`config.mk`:
```
export PLATFORM = asap7
export DESIGN_NAME = image_stream_reader
export DESIGN_NICKNAME = d
export VERILOG_FILES = /design/src/rtl/img_pkg.sv /design/src/rtl/input_rom.sv /design/src/rtl/pixel_fifo.sv /design/src/rtl/image_stream_reader.sv
export SDC_FILE = /design/constraint.sdc
export NUM_CORES = 1
export LEC_CHECK = 0
export BUFFER_PORTS_ARGS = -buffer_cell BUFx3_ASAP7_75t_R
export CAP_MARGIN = 20
export CORE_ASPECT_RATIO = 1.1
export CORE_MARGIN = 2
export CORE_UTILIZATION = 40
export CORNER = TC
export CTS_CLUSTER_SIZE = 8
export DETAILED_ROUTE_END_ITERATION = 6
export GPL_TIMING_DRIVEN = 1
export HOLD_SLACK_MARGIN = 3.0
export PLACE_DENSITY_LB_ADDON = 0.05
export SYNTH_ARGS = -nofsm -noshare
export SYNTH_HDL_FRONTEND = slang
export SYNTH_SLANG_ARGS = --single-unit
```
`constraint.sdc`:
```
# times in ps, capacitances in fF
create_clock -name clock -period 970 [get_ports clock]
set_clock_uncertainty 10 [all_clocks]
set_input_delay 194 -clock clock [delete_from_list [all_inputs] [get_ports clock]]
set_output_delay 194 -clock clock [all_outputs]
set_load 2 [all_outputs]
```
`src/rtl/img_pkg.sv`:
```
// Shared types and constants for the image stream reader slice.
package img_pkg;

  typedef enum logic [1:0] {
    ST_IDLE,
    ST_RUN,
    ST_DRAIN
  } state_e;

  localparam int unsigned PIXEL_BITS      = 8;
  localparam int unsigned DEF_WIDTH_BITS  = 7;
  localparam int unsigned DEF_HEIGHT_BITS = 7;

  function automatic logic [PIXEL_BITS-1:0] rom_word(input logic [31:0] a);
    logic [31:0] p;
    p = a * 32'd3;
    return p[PIXEL_BITS-1:0];
  endfunction

endpackage

```
`src/rtl/input_rom.sv`:
```
// Behavioural image ROM: word[a] = 3*a mod 256, registered read with one-cycle latency.
module input_rom
  import img_pkg::*;
#(
  parameter int unsigned ADDR_WIDTH = DEF_WIDTH_BITS + DEF_HEIGHT_BITS
) (
  input  logic                  clock,
  input  logic                  rden,
  input  logic [ADDR_WIDTH-1:0] address,
  output logic [PIXEL_BITS-1:0] q
);

  always_ff @(posedge clock) begin
    if (rden) q <= rom_word(32'(address));
  end

endmodule

```
`src/rtl/pixel_fifo.sv`:
```
// Synchronous first-word-fall-through FIFO with occupancy count.
module pixel_fifo #(
  parameter int unsigned DEPTH  = 4,
  parameter int unsigned DATA_W = 8
) (
  input  logic                       clock,
  input  logic                       reset,
  input  logic                       push_i,
  input  logic [DATA_W-1:0]          data_i,
  input  logic                       pop_i,
  output logic [DATA_W-1:0]          data_o,
  output logic                       empty_o,
  output logic [$clog2(DEPTH):0]     count_o
);

  localparam int unsigned AW = $clog2(DEPTH);
  localparam int unsigned CW = AW + 1;
  localparam logic [CW-1:0] DEPTH_V = CW'(DEPTH);

  logic [DATA_W-1:0] mem_q [DEPTH];
  logic [AW-1:0]     wr_q, rd_q;
  logic [CW-1:0]     count_q;
  logic              full, do_push, do_pop;

  assign full    = (count_q == DEPTH_V);
  assign empty_o = (count_q == '0);
  // A push into a full FIFO is accepted when the head leaves in the same cycle.
  assign do_pop  = pop_i && !empty_o;
  assign do_push = push_i && (!full || do_pop);
  assign data_o  = mem_q[rd_q];
  assign count_o = count_q;

  always_ff @(posedge clock) begin
    if (reset) begin
      wr_q    <= '0;
      rd_q    <= '0;
      count_q <= '0;
      for (int unsigned i = 0; i < DEPTH; i++) mem_q[i] <= '0;
    end else begin
      if (do_push) begin
        mem_q[wr_q] <= data_i;
        wr_q        <= wr_q + 1'b1;
      end
      if (do_pop) rd_q <= rd_q + 1'b1;
      count_q <= count_q + CW'(do_push) - CW'(do_pop);
    end
  end

endmodule

```
`src/rtl/image_stream_reader.sv`:
```
// Self-sequencing raster-scan frame source: reads the image ROM and streams pixels
// with coordinates and SOF/EOL/EOF markers over valid/ready.
module image_stream_reader
  import img_pkg::*;
#(
  parameter int unsigned WIDTH_BITS  = DEF_WIDTH_BITS,
  parameter int unsigned HEIGHT_BITS = DEF_HEIGHT_BITS,
  parameter int unsigned FIFO_DEPTH  = 4
) (
  input  logic                   clock,
  input  logic                   reset,
  input  logic                   iStart,
  output logic                   oBusy,
  output logic                   oDone,
  output logic                   oValid,
  input  logic                   iReady,
  output logic [PIXEL_BITS-1:0]  oData,
  output logic [WIDTH_BITS-1:0]  oCol,
  output logic [HEIGHT_BITS-1:0] oRow,
  output logic                   oSof,
  output logic                   oEol,
  output logic                   oEof
);

  localparam int unsigned ADDR_WIDTH = WIDTH_BITS + HEIGHT_BITS;
  localparam int unsigned FIFO_W     = PIXEL_BITS + WIDTH_BITS + HEIGHT_BITS + 3;
  localparam int unsigned CW         = $clog2(FIFO_DEPTH) + 1;
  localparam logic [CW:0] DEPTH_V    = (CW + 1)'(FIFO_DEPTH);

  state_e                  state_q;
  logic [WIDTH_BITS-1:0]   col_q, pcol_q;
  logic [HEIGHT_BITS-1:0]  row_q, prow_q;
  logic                    psof_q, peol_q, peof_q;
  logic                    inflight_q, busy_q, done_q;

  logic [PIXEL_BITS-1:0]   rom_q;
  logic [ADDR_WIDTH-1:0]   addr;
  logic [FIFO_W-1:0]       push_data, head;
  logic [CW-1:0]           fifo_count;
  logic [CW:0]             occ;
  logic                    fifo_empty, pop, issue, col_max, row_max;

  assign col_max = &col_q;
  assign row_max = &row_q;
  assign addr    = {row_q, col_q};
  assign pop     = oValid && iReady;
  // Occupancy counts the read still in the ROM stage and credits a same-cycle pop.
  assign occ     = {1'b0, fifo_count} + (CW + 1)'(inflight_q) - (CW + 1)'(pop);
  assign issue   = (state_q == ST_RUN) && (occ < DEPTH_V);

  input_rom #(
    .ADDR_WIDTH(ADDR_WIDTH)
  ) u_rom (
    .clock  (clock),
    .rden   (issue),
    .address(addr),
    .q      (rom_q)
  );

  assign push_data = {rom_q, pcol_q, prow_q, psof_q, peol_q, peof_q};

  pixel_fifo #(
    .DEPTH (FIFO_DEPTH),
    .DATA_W(FIFO_W)
  ) u_fifo (
    .clock  (clock),
    .reset  (reset),
    .push_i (inflight_q),
    .data_i (push_data),
    .pop_i  (pop),
    .data_o (head),
    .empty_o(fifo_empty),
    .count_o(fifo_count)
  );

  assign oValid = !fifo_empty;
  assign {oData, oCol, oRow, oSof, oEol, oEof} = head;
  assign oBusy  = busy_q;
  assign oDone  = done_q;

  always_ff @(posedge clock) begin
    if (reset) begin
      state_q    <= ST_IDLE;
      col_q      <= '0;
      row_q      <= '0;
      pcol_q     <= '0;
      prow_q     <= '0;
      psof_q     <= 1'b0;
      peol_q     <= 1'b0;
      peof_q     <= 1'b0;
      inflight_q <= 1'b0;
      busy_q     <= 1'b0;
      done_q     <= 1'b0;
    end else begin
      done_q     <= 1'b0;
      inflight_q <= issue;
      if (issue) begin
        pcol_q <= col_q;
        prow_q <= row_q;
        psof_q <= (col_q == '0) && (row_q == '0);
        peol_q <= col_max;
        peof_q <= col_max && row_max;
      end
      case (state_q)
        ST_IDLE: begin
          if (iStart) begin
            state_q <= ST_RUN;
            col_q   <= '0;
            row_q   <= '0;
            busy_q  <= 1'b1;
          end
        end
        ST_RUN: begin
          if (issue) begin
            if (col_max && row_max) begin
              state_q <= ST_DRAIN;
            end else begin
              col_q <= col_q + 1'b1;
              if (col_max) row_q <= row_q + 1'b1;
            end
          end
        end
        ST_DRAIN: begin
          if (pop && oEof) begin
            state_q <= ST_IDLE;
            busy_q  <= 1'b0;
            done_q  <= 1'b1;
          end
        end
        default: state_q <= ST_IDLE;
      endcase
    end
  end

endmodule

```
# [After elaboration in Yosys (flattened, before gate mapping)]
# Memory sizes are Yosys's and may differ from the RTL's. A register that Yosys moved wholly into a read port is not among the register bits.
# Cells that the tools add are included.
[word_totals] regBits=51 ramBits=100 output_inout_bits=28 elab_cells=87 n_memories=1
[op_classes] n_addsub=8 multipliers=1 order_cmp=1 n_eq_ne=9 mux=27 n_bitwise=1 reduce_logical=24
[mem_list] name="u_fifo.mem_q" words=4 word_bits=25 read_ports=1 rd_ports_with_merged_regs=1 wr=4 line_no="pixel_fifo.sv:20" text="logic [DATA_W-1:0] mem_q [DEPTH];"
[op_table] operator="7-bit two-way mux" count=6
[op_table] operator="7-bit case mux with 2 select lines" count=2
[op_table] operator="25-bit two-way mux" count=1
[op_table] operator="25-bit OR reduction" count=1
[op_table] operator="7-bit by 1-bit adder with 7-bit output (second input constant)" count=2
[op_table] operator="7-bit zero test" count=2
[op_table] operator="14-bit by 2-bit multiplier with 8-bit output (second input constant)" count=1
[op_table] operator="2-bit two-way mux" count=7
[op_table] operator="7-bit AND reduction" count=2
[op_table] operator="2-bit != test (second input constant)" count=5
[op_table] operator="1-bit two-way mux" count=9
[op_table] operator="4-bit AND reduction" count=2
[op_table] operator="1-bit logical AND" count=7
[op_table] operator="2-bit case mux with 3 select lines" count=1
[op_table] operator="5-bit AND reduction" count=1
[op_table] operator="2-bit by 1-bit adder with 2-bit output (second input constant)" count=2
[op_table] operator="3-bit by 1-bit adder with 4-bit output" count=1
[op_table] operator="4-bit by 3-bit less-than comparator with 1-bit output (second input constant)" count=1
[op_table] operator="2-bit nonzero test" count=2
[op_table] operator="4-bit by 1-bit subtractor with 4-bit output" count=1
[op_table] operator="3-bit by 1-bit adder with 3-bit output" count=1
[op_table] operator="3-bit equality test (second input constant)" count=1
[op_table] operator="3-bit zero test" count=1
[op_table] operator="3-bit AND reduction" count=1
[op_table] operator="10 further kinds" count=11

# [Depth between registers and ports, before layout]
# Gate-level depths: netlist (run 1).
[depth] ltp_word=11 mapped_depth=13 ltp_nobuf=12

# [Hierarchy]
# Synthesis (run 1) repeated with hierarchy kept, for this count alone.
[hier_totals] hier_cells=931 area_unflattened_um2=116.450
[by_module_without_submodules] module="pixel_fifo" n_inst=1 cells_each=636 area_each_um2=79.971 seq_area_each_um2=31.784
[by_module_without_submodules] module="image_stream_reader" n_inst=1 cells_each=223 area_each_um2=27.323 seq_area_each_um2=10.498
[by_module_without_submodules] module="input_rom" n_inst=1 cells_each=72 area_each_um2=9.156 seq_area_each_um2=2.333

# [Least setup slack after synthesis (run 1)]
# No wires, ideal clock.
[synth_path] path_kind="input to register" startpoint="input port iReady" endpoint="register col_q[4]" setup_ps=19.7 arrival_ps=516.0 required_ps=940.3 slack_ps=424.4 cell_stages=12 path_buffers=1 path_cell_list="AND2x2 NAND2x1 OA21x2 NOR2x1 FAx1 XOR2x2 XNOR2x2 AND3x1 BUFx2 AND3x1 AND4x1 AO21x1"
[synth_between] elab_chain_len=6
[synth_lines] element="start: declaration" line_no="image_stream_reader.sv:16" text="input logic iReady,"
[synth_lines] element="1-bit logical AND" line_no="image_stream_reader.sv:46" text="assign pop = oValid && iReady;"
[synth_lines] element="4-bit by 1-bit subtractor with 4-bit output" line_no="image_stream_reader.sv:48" text="assign occ = {1'b0, fifo_count} + (CW + 1)'(inflight_q) - (CW + 1)'(pop);"
[synth_lines] element="4-bit by 3-bit less-than comparator with 1-bit output" line_no="image_stream_reader.sv:49" text="assign issue = (state_q == ST_RUN) && (occ < DEPTH_V);"
[synth_lines] element="1-bit logical AND" line_no="image_stream_reader.sv:49"
[synth_lines] element="2-bit != test (no line)"
[synth_lines] element="4-bit AND reduction (no line)"
[synth_lines] element="end signal: assignment" line_no="image_stream_reader.sv:118" text="col_q <= col_q + 1'b1;"
[synth_lines] element="end: declaration" line_no="image_stream_reader.sv:31" text="logic [WIDTH_BITS-1:0] col_q, pcol_q;"
# No other way between the ends.
# A chain may end at the register's enable or synchronous reset.

==> qor.yml, run 1 <==
finish:
  synthToLayoutAreaGrowth_pct: 5.85
  multi_input_area_um2: 51.4
  instances_no_fill: 937
  fillers: 1288
  final_core_util_pct: 43.5
  insertedDiodeCount: 0
  drive_gt1_share_pct: 22.9
  fin_nets: 807
  seqCellArea_um2: 44.6
setup_path:
  cp_slowest_cell: "DFFHQNx1"
  endpoint_kind: "primary output"
  path_class: "reg2out"
  path_cells: "INVx1 -> OA211x2 -> AO21x1 -> BUFx3"
  start_kind: "register"
  cp.required_ps: 766
  reg2reg_slack_ps: 433
  cp_max_fo: 26
  slowest_delay_ps: 140
  critPathArrivalTime_ps: 505
pwr:
  p_leak_nw: 110
  power_frac_seq_pct: 47.0
  combPwrFrac_pct: 20.4
  p_int_mw: 0.391
  power_density_nw_per_um2: 5150
  ir_drop_mv: 1.64
  switching_share_pct: 32.4
  power_frac_clock_pct: 32.6
  switchingPower_mw: 0.188
cts:
  numCtsBuffers: 17
  clockBufferDepth: 2
  cts_setup_buffers: 0
  cts_tree: "built"
  clk_latency_ps: 85
  cts_resized: 0
  cts_hold_buffers: 0
  root_buffer: "BUFx4"
  clock-sinks: 153
  h-tree-depth: 4
  clk_pin_slew_ps: 17
yosys:
  netlist_area_um2: 106
  ys_warn_count: 1
  ys_seq_area_share_pct: 42.0
  syn_inst: 831
  synth_fa_ha_area_share_pct: 0.577
  synth-xor-area-share_pct: 1.51
  synth-compound-area-share_pct: 24.8
  synth_comb_area_leader: "compound AO/OA/AOI/OAI gates"
  synth_cell_types: 31
  synthesis.nets: 838
  synth.avg_cell_area_um2: 0.128
  ys_ff_latch: 153
  yosys.area_share.simple_pct: 21.5
route:
  drt_iter0_drc: 222
  post_drt_via_cell_ratio: 7.36
  m2_length_um: 918
  drt_pass1_iterations: 4
  wl_m4_um: 105
  antenna_left: 0
  dr_total_vias: 6899
  wirelength_um: 2110
  wl_per_cell_um: 2.26
  wl_m3_um: 1060
  drc: 0
sta:
  grt_setup_unrepaired: "false"
  max_slew_margin_pct: 28.6
  finalHoldViolCount: 0
  worst_pin_slew_ps: 229
  setup_viol: 0
  slew_violations: 0
  max_freq_mhz: 1410
  fin_setup_tns_ps: 0
  timing.final.ws_setup_ps: 261
  post-route-period-util_pct: 73.1
  fin_hold_ws_ps: 52.8
  fin_crit_ps: 709
global_routing:
  grt.total_usage_pct: 6.25
  grt_pass1_vias: 6240
  grt_pass1_wl_um: 3310
  grt_max_degree: 63
  grt_remaining_overflow: 0
place:
  place_inst: 905
  dp_slack_ps: 328
  port_buffers: 31
  place_congestion: 0.544
  dpl.hpwl_um: 1340
floorplan:
  start_util_pct: 41.1
  dieWidth_um: 19.5
  io_pins: 32
  rows: 62
  coreArea_um2: 259
  die_h_um: 21.1
  die_area_um2: 412
worst_hold_path:
  hold_class: "reg2reg"
outcome:
  status: "complete, no violations"
flow_run:
  drv_cap: 0
cell type report:
cell class                 count  area share (%)
timing repair buffer          38            3.01
sequential                   153            39.7
tap                          124            3.22
inverter                      82            3.19
multi-input combinational    508            45.7
clock buffer                  22            4.30
clock inverter                10           0.831
final timing paths:
| check | start | to | cells after the start |
|---|---|---|---|
| setup / recovery | register | oData[5] | 4 |
| hold reg to reg | u_fifo.mem_q[0][10] | u_fifo.mem_q[0][10] | 2 |
| setup reg to reg | u_fifo.count_o[1] | row_q[5] | 12 |
| hold / removal | u_fifo.mem_q[0][10] | u_fifo.mem_q[0][10] | 2 |
worst max-delay path: cells and delay by family (launching register included):
kind,cells,cell delay [ps]
buf+inv,2,150
compound gates,2,116
flops,1,140
state kept, by name, indices dropped and copies added, names as in the netlist, 2 cells and up, named ones only:
signal,flops
u_rom.q,8
col_q,7
u_fifo.count_o,3
row_q,7
state_q,2
prow_q,7
pcol_q,7
u_fifo.wr_q,2
u_fifo.mem_q,100
u_fifo.rd_q,2
per-stage QoR:
step	power [mW]	area [um^2]
CTS	0.583	112
detailed placement	0.399	107
floorplan	0.391	106
global route	0.596	112
finish	0.579	112
global placement	0.397	107
layer usage:
metal	part of all wire [%]	vias to the layer above	GRT usage (%)
M3	50	274	12.9
M4	5.0	30	1.43
M7	0	-	0
M2	43	3868	14.7
M5	1.2	0	1.11
M6	0	0	0
M1	-	2727	-
power by group through the flow:
stage               logic [mW]  registers [mW]  clock network [mW]
finish                   0.118           0.272               0.189
global placement         0.119           0.279                   0
CTS                      0.119           0.273               0.191
floorplan                0.149           0.241                   0
detailed placement       0.119           0.279                   0
global route             0.125           0.275               0.197
placed cells by master, fill, tap and decap left out:
cell      netlist  final
DFFHQNx1      153    152
OR3x1          83     83
INVx1          82     82
OAI21x1        78     78
NAND2x1        72     72
OA211x2        71     71
AO21x1         66     66
NOR2x1         43     43
BUFx3           1     37
AND2x2         18     18
BUFx10          0     16
AND3x1         14     14
OA21x2         10     10
AOI21x1         9      9
XNOR2x2         9      9
OR4x1           8      8
OR2x2           4      4
AO32x1          4      4
INVx5           0      4
INVx3           0      4
AND4x1          3      3
AND5x1          3      3
FAx1            3      3
BUFx24          0      3
NOR3x1          2      2
BUFx2          85      2
INVx6           0      2
NAND3x1         1      1
XOR2x2          1      1
OR5x1           1      1
NAND3x2         1      1
AOI211x1        1      1
AO21x2          1      1
AO221x1         1      1
AOI221x1        1      1
DFFHQNx3        0      1
BUFx4           0      1
BUFx6f          2      1
synthesized netlist by cell type, drive strengths merged:
master / count / share of area (%)
DFFHQN: 153 / 42
BUF: 88 / 6.2
OR3: 83 / 6.8
INV: 82 / 3.4
OAI21: 78 / 8.6
NAND2: 72 / 5.9
OA211: 71 / 7.8
AO21: 67 / 5.5
NOR2: 43 / 3.5
AND2: 18 / 1.5
AND3: 14 / 1.2
OA21: 10 / 0.96
AOI21: 9 / 0.99
XNOR2: 9 / 1.4
OR4: 8 / 0.77
AO32: 4 / 0.44
OR2: 4 / 0.33
AND4: 3 / 0.29
AND5: 3 / 0.33
FA: 3 / 0.58
NAND3: 2 / 0.43
NOR3: 2 / 0.30
AO221: 1 / 0.14
AOI211: 1 / 0.16
AOI221: 1 / 0.19
OR5: 1 / 0.11
XOR2: 1 / 0.15
kinds of logic after synthesis:
logic type / after synthesis
buffers and inverters: 170
XOR/XNOR: 10
AND/OR/NAND/NOR: 253
AO/OA/AOI/OAI: 242
adder cells (fa/ha/maj): 3
flip-flops: 153
No activity file was read; power rests on OpenSTA's default activity.
==> run 2, diff against run 1 <==
--- a/config.mk
+++ b/config.mk
@@ -5,6 +5,7 @@
 export SDC_FILE = /design/constraint.sdc
 export NUM_CORES = 1
 export LEC_CHECK = 0
+export ABC_AREA = 1
 export BUFFER_PORTS_ARGS = -buffer_cell BUFx3_ASAP7_75t_R
 export CAP_MARGIN = 20
 export CORE_ASPECT_RATIO = 1.1
==> constraint.sdc (replaced) <==
# times in ps, capacitances in fF
create_clock -name clock -period 640 [get_ports clock]
set_clock_uncertainty 10 [all_clocks]
set_input_delay 128 -clock clock [delete_from_list [all_inputs] [get_ports clock]]
set_output_delay 128 -clock clock [all_outputs]
set_load 2 [all_outputs]
==> run 2 against run 1 <==
Against the previous run: wire length increased by 3.2%; design area decreased by 0.83%; synthesized cell count decreased by 8.8%; worst hold slack got worse by 12 ps; global-route usage increased by 0.41 points; combinational power increased by 97%; core utilization increased by 1.3 points; worst setup slack got worse by 100 ps; largest power group unchanged.
==> qor.yml, run 2 <==
setup_path:
  path_class: "reg2reg"  # was reg2out
  cp.required_ps: 698  # was 766 ps
  r2r_start: "u_fifo.count_o[1]"  # unchanged
  critPathArrivalTime_ps: 537  # was 505 ps
  reg2regPathDepth: 11  # was 12
  cp_max_fo: 19  # was 26
  endpoint_kind: "register"  # was primary output
  cp-startpoint: "u_fifo.count_o[1]"
  start_kind: "register"  # unchanged
yosys:
  synth.most_common_cell: "DFFHQNx1"  # unchanged
  synth_area_leader_cell: "DFFHQNx1"  # unchanged
  synth_cell_types: 32  # was 31
  ys_ff_latch: 153  # unchanged
  synth_top_area_share_pct: 43.8  # was 42.0%
  syn_inst: 758  # was 831
  ys_seq_area_share_pct: 43.8  # was 42.0%
  synthesis.nets: 765  # was 838
  synth_ff_type: "DFFHQNx1"  # unchanged
  ys_warn_count: 1  # unchanged
  yosys-top-cells-area: "DFFHQNx1, AO21x1, OAI22x1"  # was DFFHQNx1, OAI21x1, OA211x2
  ys_top_cells_by_count: "DFFHQNx1, AO21x1, INVx1, OAI22x1"  # was DFFHQNx1, BUFx2, OR3x1, INVx1, OAI21x1
  synth.avg_cell_area_um2: 0.134  # was 0.128 um^2
  netlist_area_um2: 102  # was 106 um^2
  ys_async_sr_fraction_pct: 0  # unchanged
route:
  drt_pass1_iterations: 4  # unchanged
  drc: 0  # unchanged
  wirelength_um: 2180  # was 2110 um
  post_drt_via_cell_ratio: 7.18  # was 7.36
  m2_length_um: 908  # was 918 um
  wl_m3_um: 1140  # was 1060 um
  wl_per_cell_um: 2.41  # was 2.26 um
  antenna_left: 0  # unchanged
  drt_iter0_drc: 140  # was 222
  wl_m4_um: 97  # was 105 um
  dr_total_vias: 6498  # was 6899
finish:
  reg_top3: "u_fifo.mem_q (100), u_rom.q (8)"  # unchanged
  largest_reg_flops: 100  # unchanged
  insertedDiodeCount: 0  # unchanged
  fin_nets: 777  # was 807
  synthToLayoutAreaGrowth_pct: 9.45  # was 5.85%
  final_common_cell: "DFFHQNx1"  # unchanged
  largest-register: "u_fifo.mem_q"  # unchanged
  drive_gt1_share_pct: 19.0  # was 22.9%
  layout_common_cells: "DFFHQNx1, AO21x1, INVx1, OAI22x1"  # was DFFHQNx1, OR3x1, INVx1, OAI21x1, NAND2x1
global_routing:
  grt_pass1_vias: 6245  # was 6240
  grt.total_usage_pct: 6.66  # was 6.25%
  grt_max_degree: 51  # was 63
  grt_remaining_overflow: 0  # unchanged
  grt_pass1_wl_um: 3390  # was 3310 um
pwr:
  p_leak_nw: 96.6  # was 110 nW
  ir_drop_mv: 2.19  # was 1.64 mV
  power_density_nw_per_um2: 7770  # was 5150 nW/um^2
floorplan:
  coreArea_um2: 249  # was 259 um^2
  start_util_pct: 40.9  # was 41.1%
  die_h_um: 20.7  # was 21.1 um
  io_pins: 32  # unchanged
  dieWidth_um: 19.2  # was 19.5 um
  rows: 61  # was 62
  die_area_um2: 398  # was 412 um^2
cts:
  cts_hold_buffers: 0  # unchanged
  root_buffer: "BUFx4"  # unchanged
  cts_resized: 0  # unchanged
  clk_latency_ps: 85  # about the same
  clockBufferDepth: 2  # unchanged
  clk_pin_slew_ps: 17  # about the same
  numCtsBuffers: 17  # unchanged
  cts_tree: "built"  # unchanged
  h-tree-depth: 4  # unchanged
  cts_setup_buffers: 0  # unchanged
  clock-sinks: 153  # unchanged
worst_hold_path:
  whs_path_depth: 1  # was 2
  hold_class: "reg2reg"  # unchanged
  hold_path.startpoint: "u_fifo.mem_q[3][21]"  # was u_fifo.mem_q[0][10]
sta:
  max_freq_mhz: 2090
  setup_viol: 0  # unchanged
  finalHoldViolCount: 0  # unchanged
  fin_setup_tns_ps: 0  # unchanged
  slew_violations: 0  # unchanged
  worst_pin_slew_ps: 211  # was 229 ps
  grt_setup_unrepaired: "false"  # unchanged
  post-route-period-util_pct: 74.9
  max_slew_margin_pct: 34.2  # was 28.6%
  fin_hold_ws_ps: 40.5  # was 52.8 ps
  fin_crit_ps: 479
place:
  place_congestion: 0.539  # was 0.544
  port_buffers: 31  # unchanged
  dpl.hpwl_um: 1390  # was 1340 um
flow_run:
  drv_cap: 0  # unchanged
outcome:
  status: "complete, no violations"  # unchanged
[run 2: cell count changes after synthesis, moves of 30 or more]
cell     delta
OAI21x1    -61
OR3x1      -75
BUFx2      -46
OA211x2    -70
AO22x1     +48
OAI22x1    +51
INVx1      +30
AO21x1     +52
[run 2: cells by family (layout without fill, tap and decap cells)]
group / count (synthesis) / after routing / synth area share [%]
AOI/OAI and AO/OA: 291 / 291 / 31.7
xor gates and xnor gates: 10 / 10 / 1.58
adders and majority gates: 3 / 3 / 0.602
buffers and inverters: 162 / 187 / 8.61
DFF: 153 / 153 / 43.8
and+or+nand+nor: 139 / 139 / 13.7
[run 2: final timing paths]
path	to	slack (ps)
max	psof_q	161
min	u_fifo.mem_q[3][21]	40
max reg2reg	psof_q	161
min reg2reg	u_fifo.mem_q[3][21]	40
[run 2: where the power goes]
| group | internal (mW) | switching [mW] | total (mW) |
|---|---|---|---|
| clock | 0.156 | 0.126 | 0.282 |
| combinational | 0.104 | 0.129 | 0.233 |
| sequential | 0.323 | 0.0277 | 0.351 |
| total | 0.583 | 0.282 | 0.865 |
[run 2: critical path, stage by stage, from the launching register on]
cell,delay [ps]
DFFHQNx1,83
AOI211x1,55
OAI21x1,27
INVx1,16
FAx1,32
INVx1,17
NAND2x1,20
AOI21x1,19
OAI21x1,32
INVx1,89
AO21x1,44
AOI21x1,13
[run 2: stage by stage]
stage	power (mW)	std cells	worst slack [ps]	utilization [%]	cell area, um^2
2_1_floorplan	0.545	758	194	-	102
3_3_place_gp	0.596	873	119	42.2	105
3_5_place_dp	0.597	873	112	42.2	105
4_1_cts	0.873	905	156	44.7	111
5_1_grt	0.892	905	132	44.7	111
6_report	0.865	905	161	44.7	111
[run 2: per-layer routing]
metal	vias to the layer above	track usage (%)	share of wire, %
M1	2580	-	-
M2	3654	14.9	42
M3	222	14.4	52
M4	42	1.24	4.4
M5	0	1.51	1.7
M6	0	0	0
M7	-	0	0
[run 2: area by class of cell]
type | count | area, um^2
inverters | 116 | 5.15
multi-input cells | 443 | 48.4
flip-flops and latches | 153 | 44.6
repair buffers | 39 | 3.41
clock inverters | 11 | 1.84
clock buffers | 21 | 4.43
well taps | 122 | 3.56
fillers | 1258 | 138
==> run 3, diff against run 2 <==
==> constraint.sdc (replaced) <==
# times in ps, capacitances in fF
create_clock -name clock -period 470 [get_ports clock]
set_clock_uncertainty 10 [all_clocks]
set_input_delay 94 -clock clock [delete_from_list [all_inputs] [get_ports clock]]
set_output_delay 94 -clock clock [all_outputs]
set_load 2 [all_outputs]
==> run 3 against run 2 <==
Against the previous run: sequential share of layout area down 0.76 points; clock power up 60%; final cell count up 1.2%; register-to-register slack worse by 91 ps; flip-flop and latch count unchanged; non-clock buffer count up 11; largest power group unchanged.
==> qor.yml, run 3 (synthesized netlist as in run 2, its figures left out) <==
finish:
  layout_common_cells: "DFFHQNx1, AO21x1, INVx1, OAI22x1"  # unchanged
  synthToLayoutAreaGrowth_pct: 11.6  # was 9.45%
  fin_nets: 788  # was 777
  seqCellArea_um2: 44.6  # unchanged
  largest_reg_flops: 100  # unchanged
  fin_area_um2: 114  # was 111 um^2
  largest-register: "u_fifo.mem_q"  # unchanged
  reg_top3: "u_fifo.mem_q (100), u_rom.q (8)"  # unchanged
  drive_gt1_share_pct: 20.2  # was 19.0%
  multi_input_area_um2: 48.4  # unchanged
  insertedDiodeCount: 0  # unchanged
  fillers: 1269  # was 1258
  final_common_cell: "DFFHQNx1"  # unchanged
cts:
  cts_hold_buffers: 0  # unchanged
  cts_resized: 0  # unchanged
  cts_tree: "built"  # unchanged
  cts_setup_buffers: 0  # unchanged
  h-tree-depth: 4  # unchanged
  clockBufferDepth: 2  # unchanged
  clk_latency_ps: 85  # about the same
  root_buffer: "BUFx4"  # unchanged
  clock-sinks: 153  # unchanged
  clk_pin_slew_ps: 17  # about the same
  numCtsBuffers: 17  # unchanged
global_routing:
  grt_pass1_vias: 6219  # was 6245
  grt_pass1_wl_um: 3430  # was 3390 um
  grt.total_usage_pct: 6.76  # was 6.66%
  grt_remaining_overflow: 0  # unchanged
  grt_max_degree: 51  # unchanged
route:
  antenna_left: 0  # unchanged
  drt_pass1_iterations: 4  # unchanged
  wl_per_cell_um: 2.39  # was 2.41 um
  drt_iter0_drc: 102  # was 140
  wirelength_um: 2190  # was 2180 um
  post_drt_via_cell_ratio: 7.16  # was 7.18
  drc: 0  # unchanged
  dr_total_vias: 6559  # was 6498
place:
  dpl.hpwl_um: 1450  # was 1390 um
  port_buffers: 31  # unchanged
  place_congestion: 0.531  # was 0.539
  place_area_um2: 106  # was 105 um^2
floorplan:
  die_area_um2: 398  # unchanged
  dieWidth_um: 19.2  # unchanged
  io_pins: 32  # unchanged
  rows: 61  # unchanged
  die_h_um: 20.7  # unchanged
  start_util_pct: 40.9  # unchanged
  coreArea_um2: 249  # unchanged
sta:
  worst_pin_slew_ps: 222  # was 211 ps
  fin_crit_ps: 444
  finalHoldViolCount: 0  # unchanged
  max_freq_mhz: 2250
  max_slew_margin_pct: 30.8  # was 34.2%
  grt_setup_unrepaired: "false"  # unchanged
  slew_violations: 0  # unchanged
  post-route-period-util_pct: 94.5
  fin_hold_ws_ps: 31.4  # was 40.5 ps
  fin_setup_tns_ps: 0  # unchanged
  setup_viol: 0  # unchanged
flow_run:
  drv_cap: 0  # unchanged
setup_path:
  crit_family: "buffers and inverters"  # was compound AO/OA/AOI/OAI gates
  path_depth: 5  # was 11
  path_class: "reg2out"  # was reg2reg
  critPathArrivalTime_ps: 340  # was 537 ps
  cp_max_fo: 25  # was 19
  slowest_delay_ps: 83  # was 89 ps
  cp.required_ps: 366  # was 698 ps
  cp_slowest_cell: "INVx1"  # unchanged
  endpoint_kind: "primary output"  # was register
  path_cells: "INVx1 -> AO21x1 -> AO21x1 -> NAND2x1 -> BUFx3"  # was AOI211x1 -> OAI21x1 -> INVx1 -> FAx1 -> INVx1 -> NAND2x1 -> AOI21x1 -> OAI21x1 -> INVx1 -> AO21x1 -> AOI21x1
  start_kind: "register"  # unchanged
  reg2regPathDepth: 13  # was 11
  path_common_cell: "AO21x1"  # was INVx1
  crit_buf_inv: 2  # was 3
worst_hold_path:
  whs_path_depth: 3  # was 1
  hold_class: "in2reg"  # was reg2reg
pwr:
  ir_drop_mv: 3.07  # was 2.19 mV
  power_density_nw_per_um2: 11000  # was 7770 nW/um^2
  p_leak_nw: 101  # was 96.6 nW
outcome:
  status: "complete, no violations"  # unchanged
==> run 3: cell count changes in the layout (fill, tap and decap cells not counted), sizes merged <==
cell and delta:
INV -2, CKINVDC -1, BUF +14
==> run 3: metrics by stage <==
stage	setup WS (ps)	util, %	cells	total power [mW]
6_report	25.9	45.6	916	1.25
5_1_grt	7.66	45.6	916	1.29
3_5_place_dp	23.5	42.7	884	0.824
3_3_place_gp	29.4	42.7	884	0.823
2_1_floorplan	57.9	-	758	0.742
4_1_cts	20.3	45.6	916	1.27
==> run 3: worst paths after layout <==
kind                                     startpoint                  end  slack, ps
worst max-delay path                       register              oRow[5]         26
worst min-delay path                         iStart           state_q[0]         31
worst max register to register    u_fifo.count_o[0]               peof_q         69
worst min register to register  u_fifo.mem_q[3][23]  u_fifo.mem_q[3][23]         41
==> run 3: layout make-up <==
class	instances	area share [%]
clock buffer	24	5.17
clock inverter	8	1.19
inverter	116	4.53
multi-input combinational	443	42.6
sequential	153	39.3
tap	122	3.13
timing repair buffer	50	4.06
==> run 3: per-layer routing <==
metal  GRT usage [%]  wire (um)  up-vias  part of all wire (%)
M1                 -          -     2602                     -
M2              15.4        919     3666                    42
M3              14.3       1110      251                    51
M4              1.62        122       40                   5.6
M5              1.30         35        0                   1.6
M6                 0          0        0                     0
M7                 0          0        -                     0
==> run 3: worst reg2reg max path, stage delays in order, from the launching register on <==
cell      delay [ps]
DFFHQNx1          63
INVx1             17
AOI211x1          23
OAI21x1           27
INVx1             16
FAx1              31
INVx1             17
NAND2x1           19
AOI21x1           19
OAI21x1           18
BUFx3             50
NOR3x1            39
AO21x1            26
AND2x2            19
==> run 3: power breakdown <==
group	total [mW]	internal, mW	switching [mW]
clock	0.450	0.279	0.170
combinational	0.330	0.148	0.182
sequential	0.474	0.440	0.0340
total	1.25	0.868	0.386
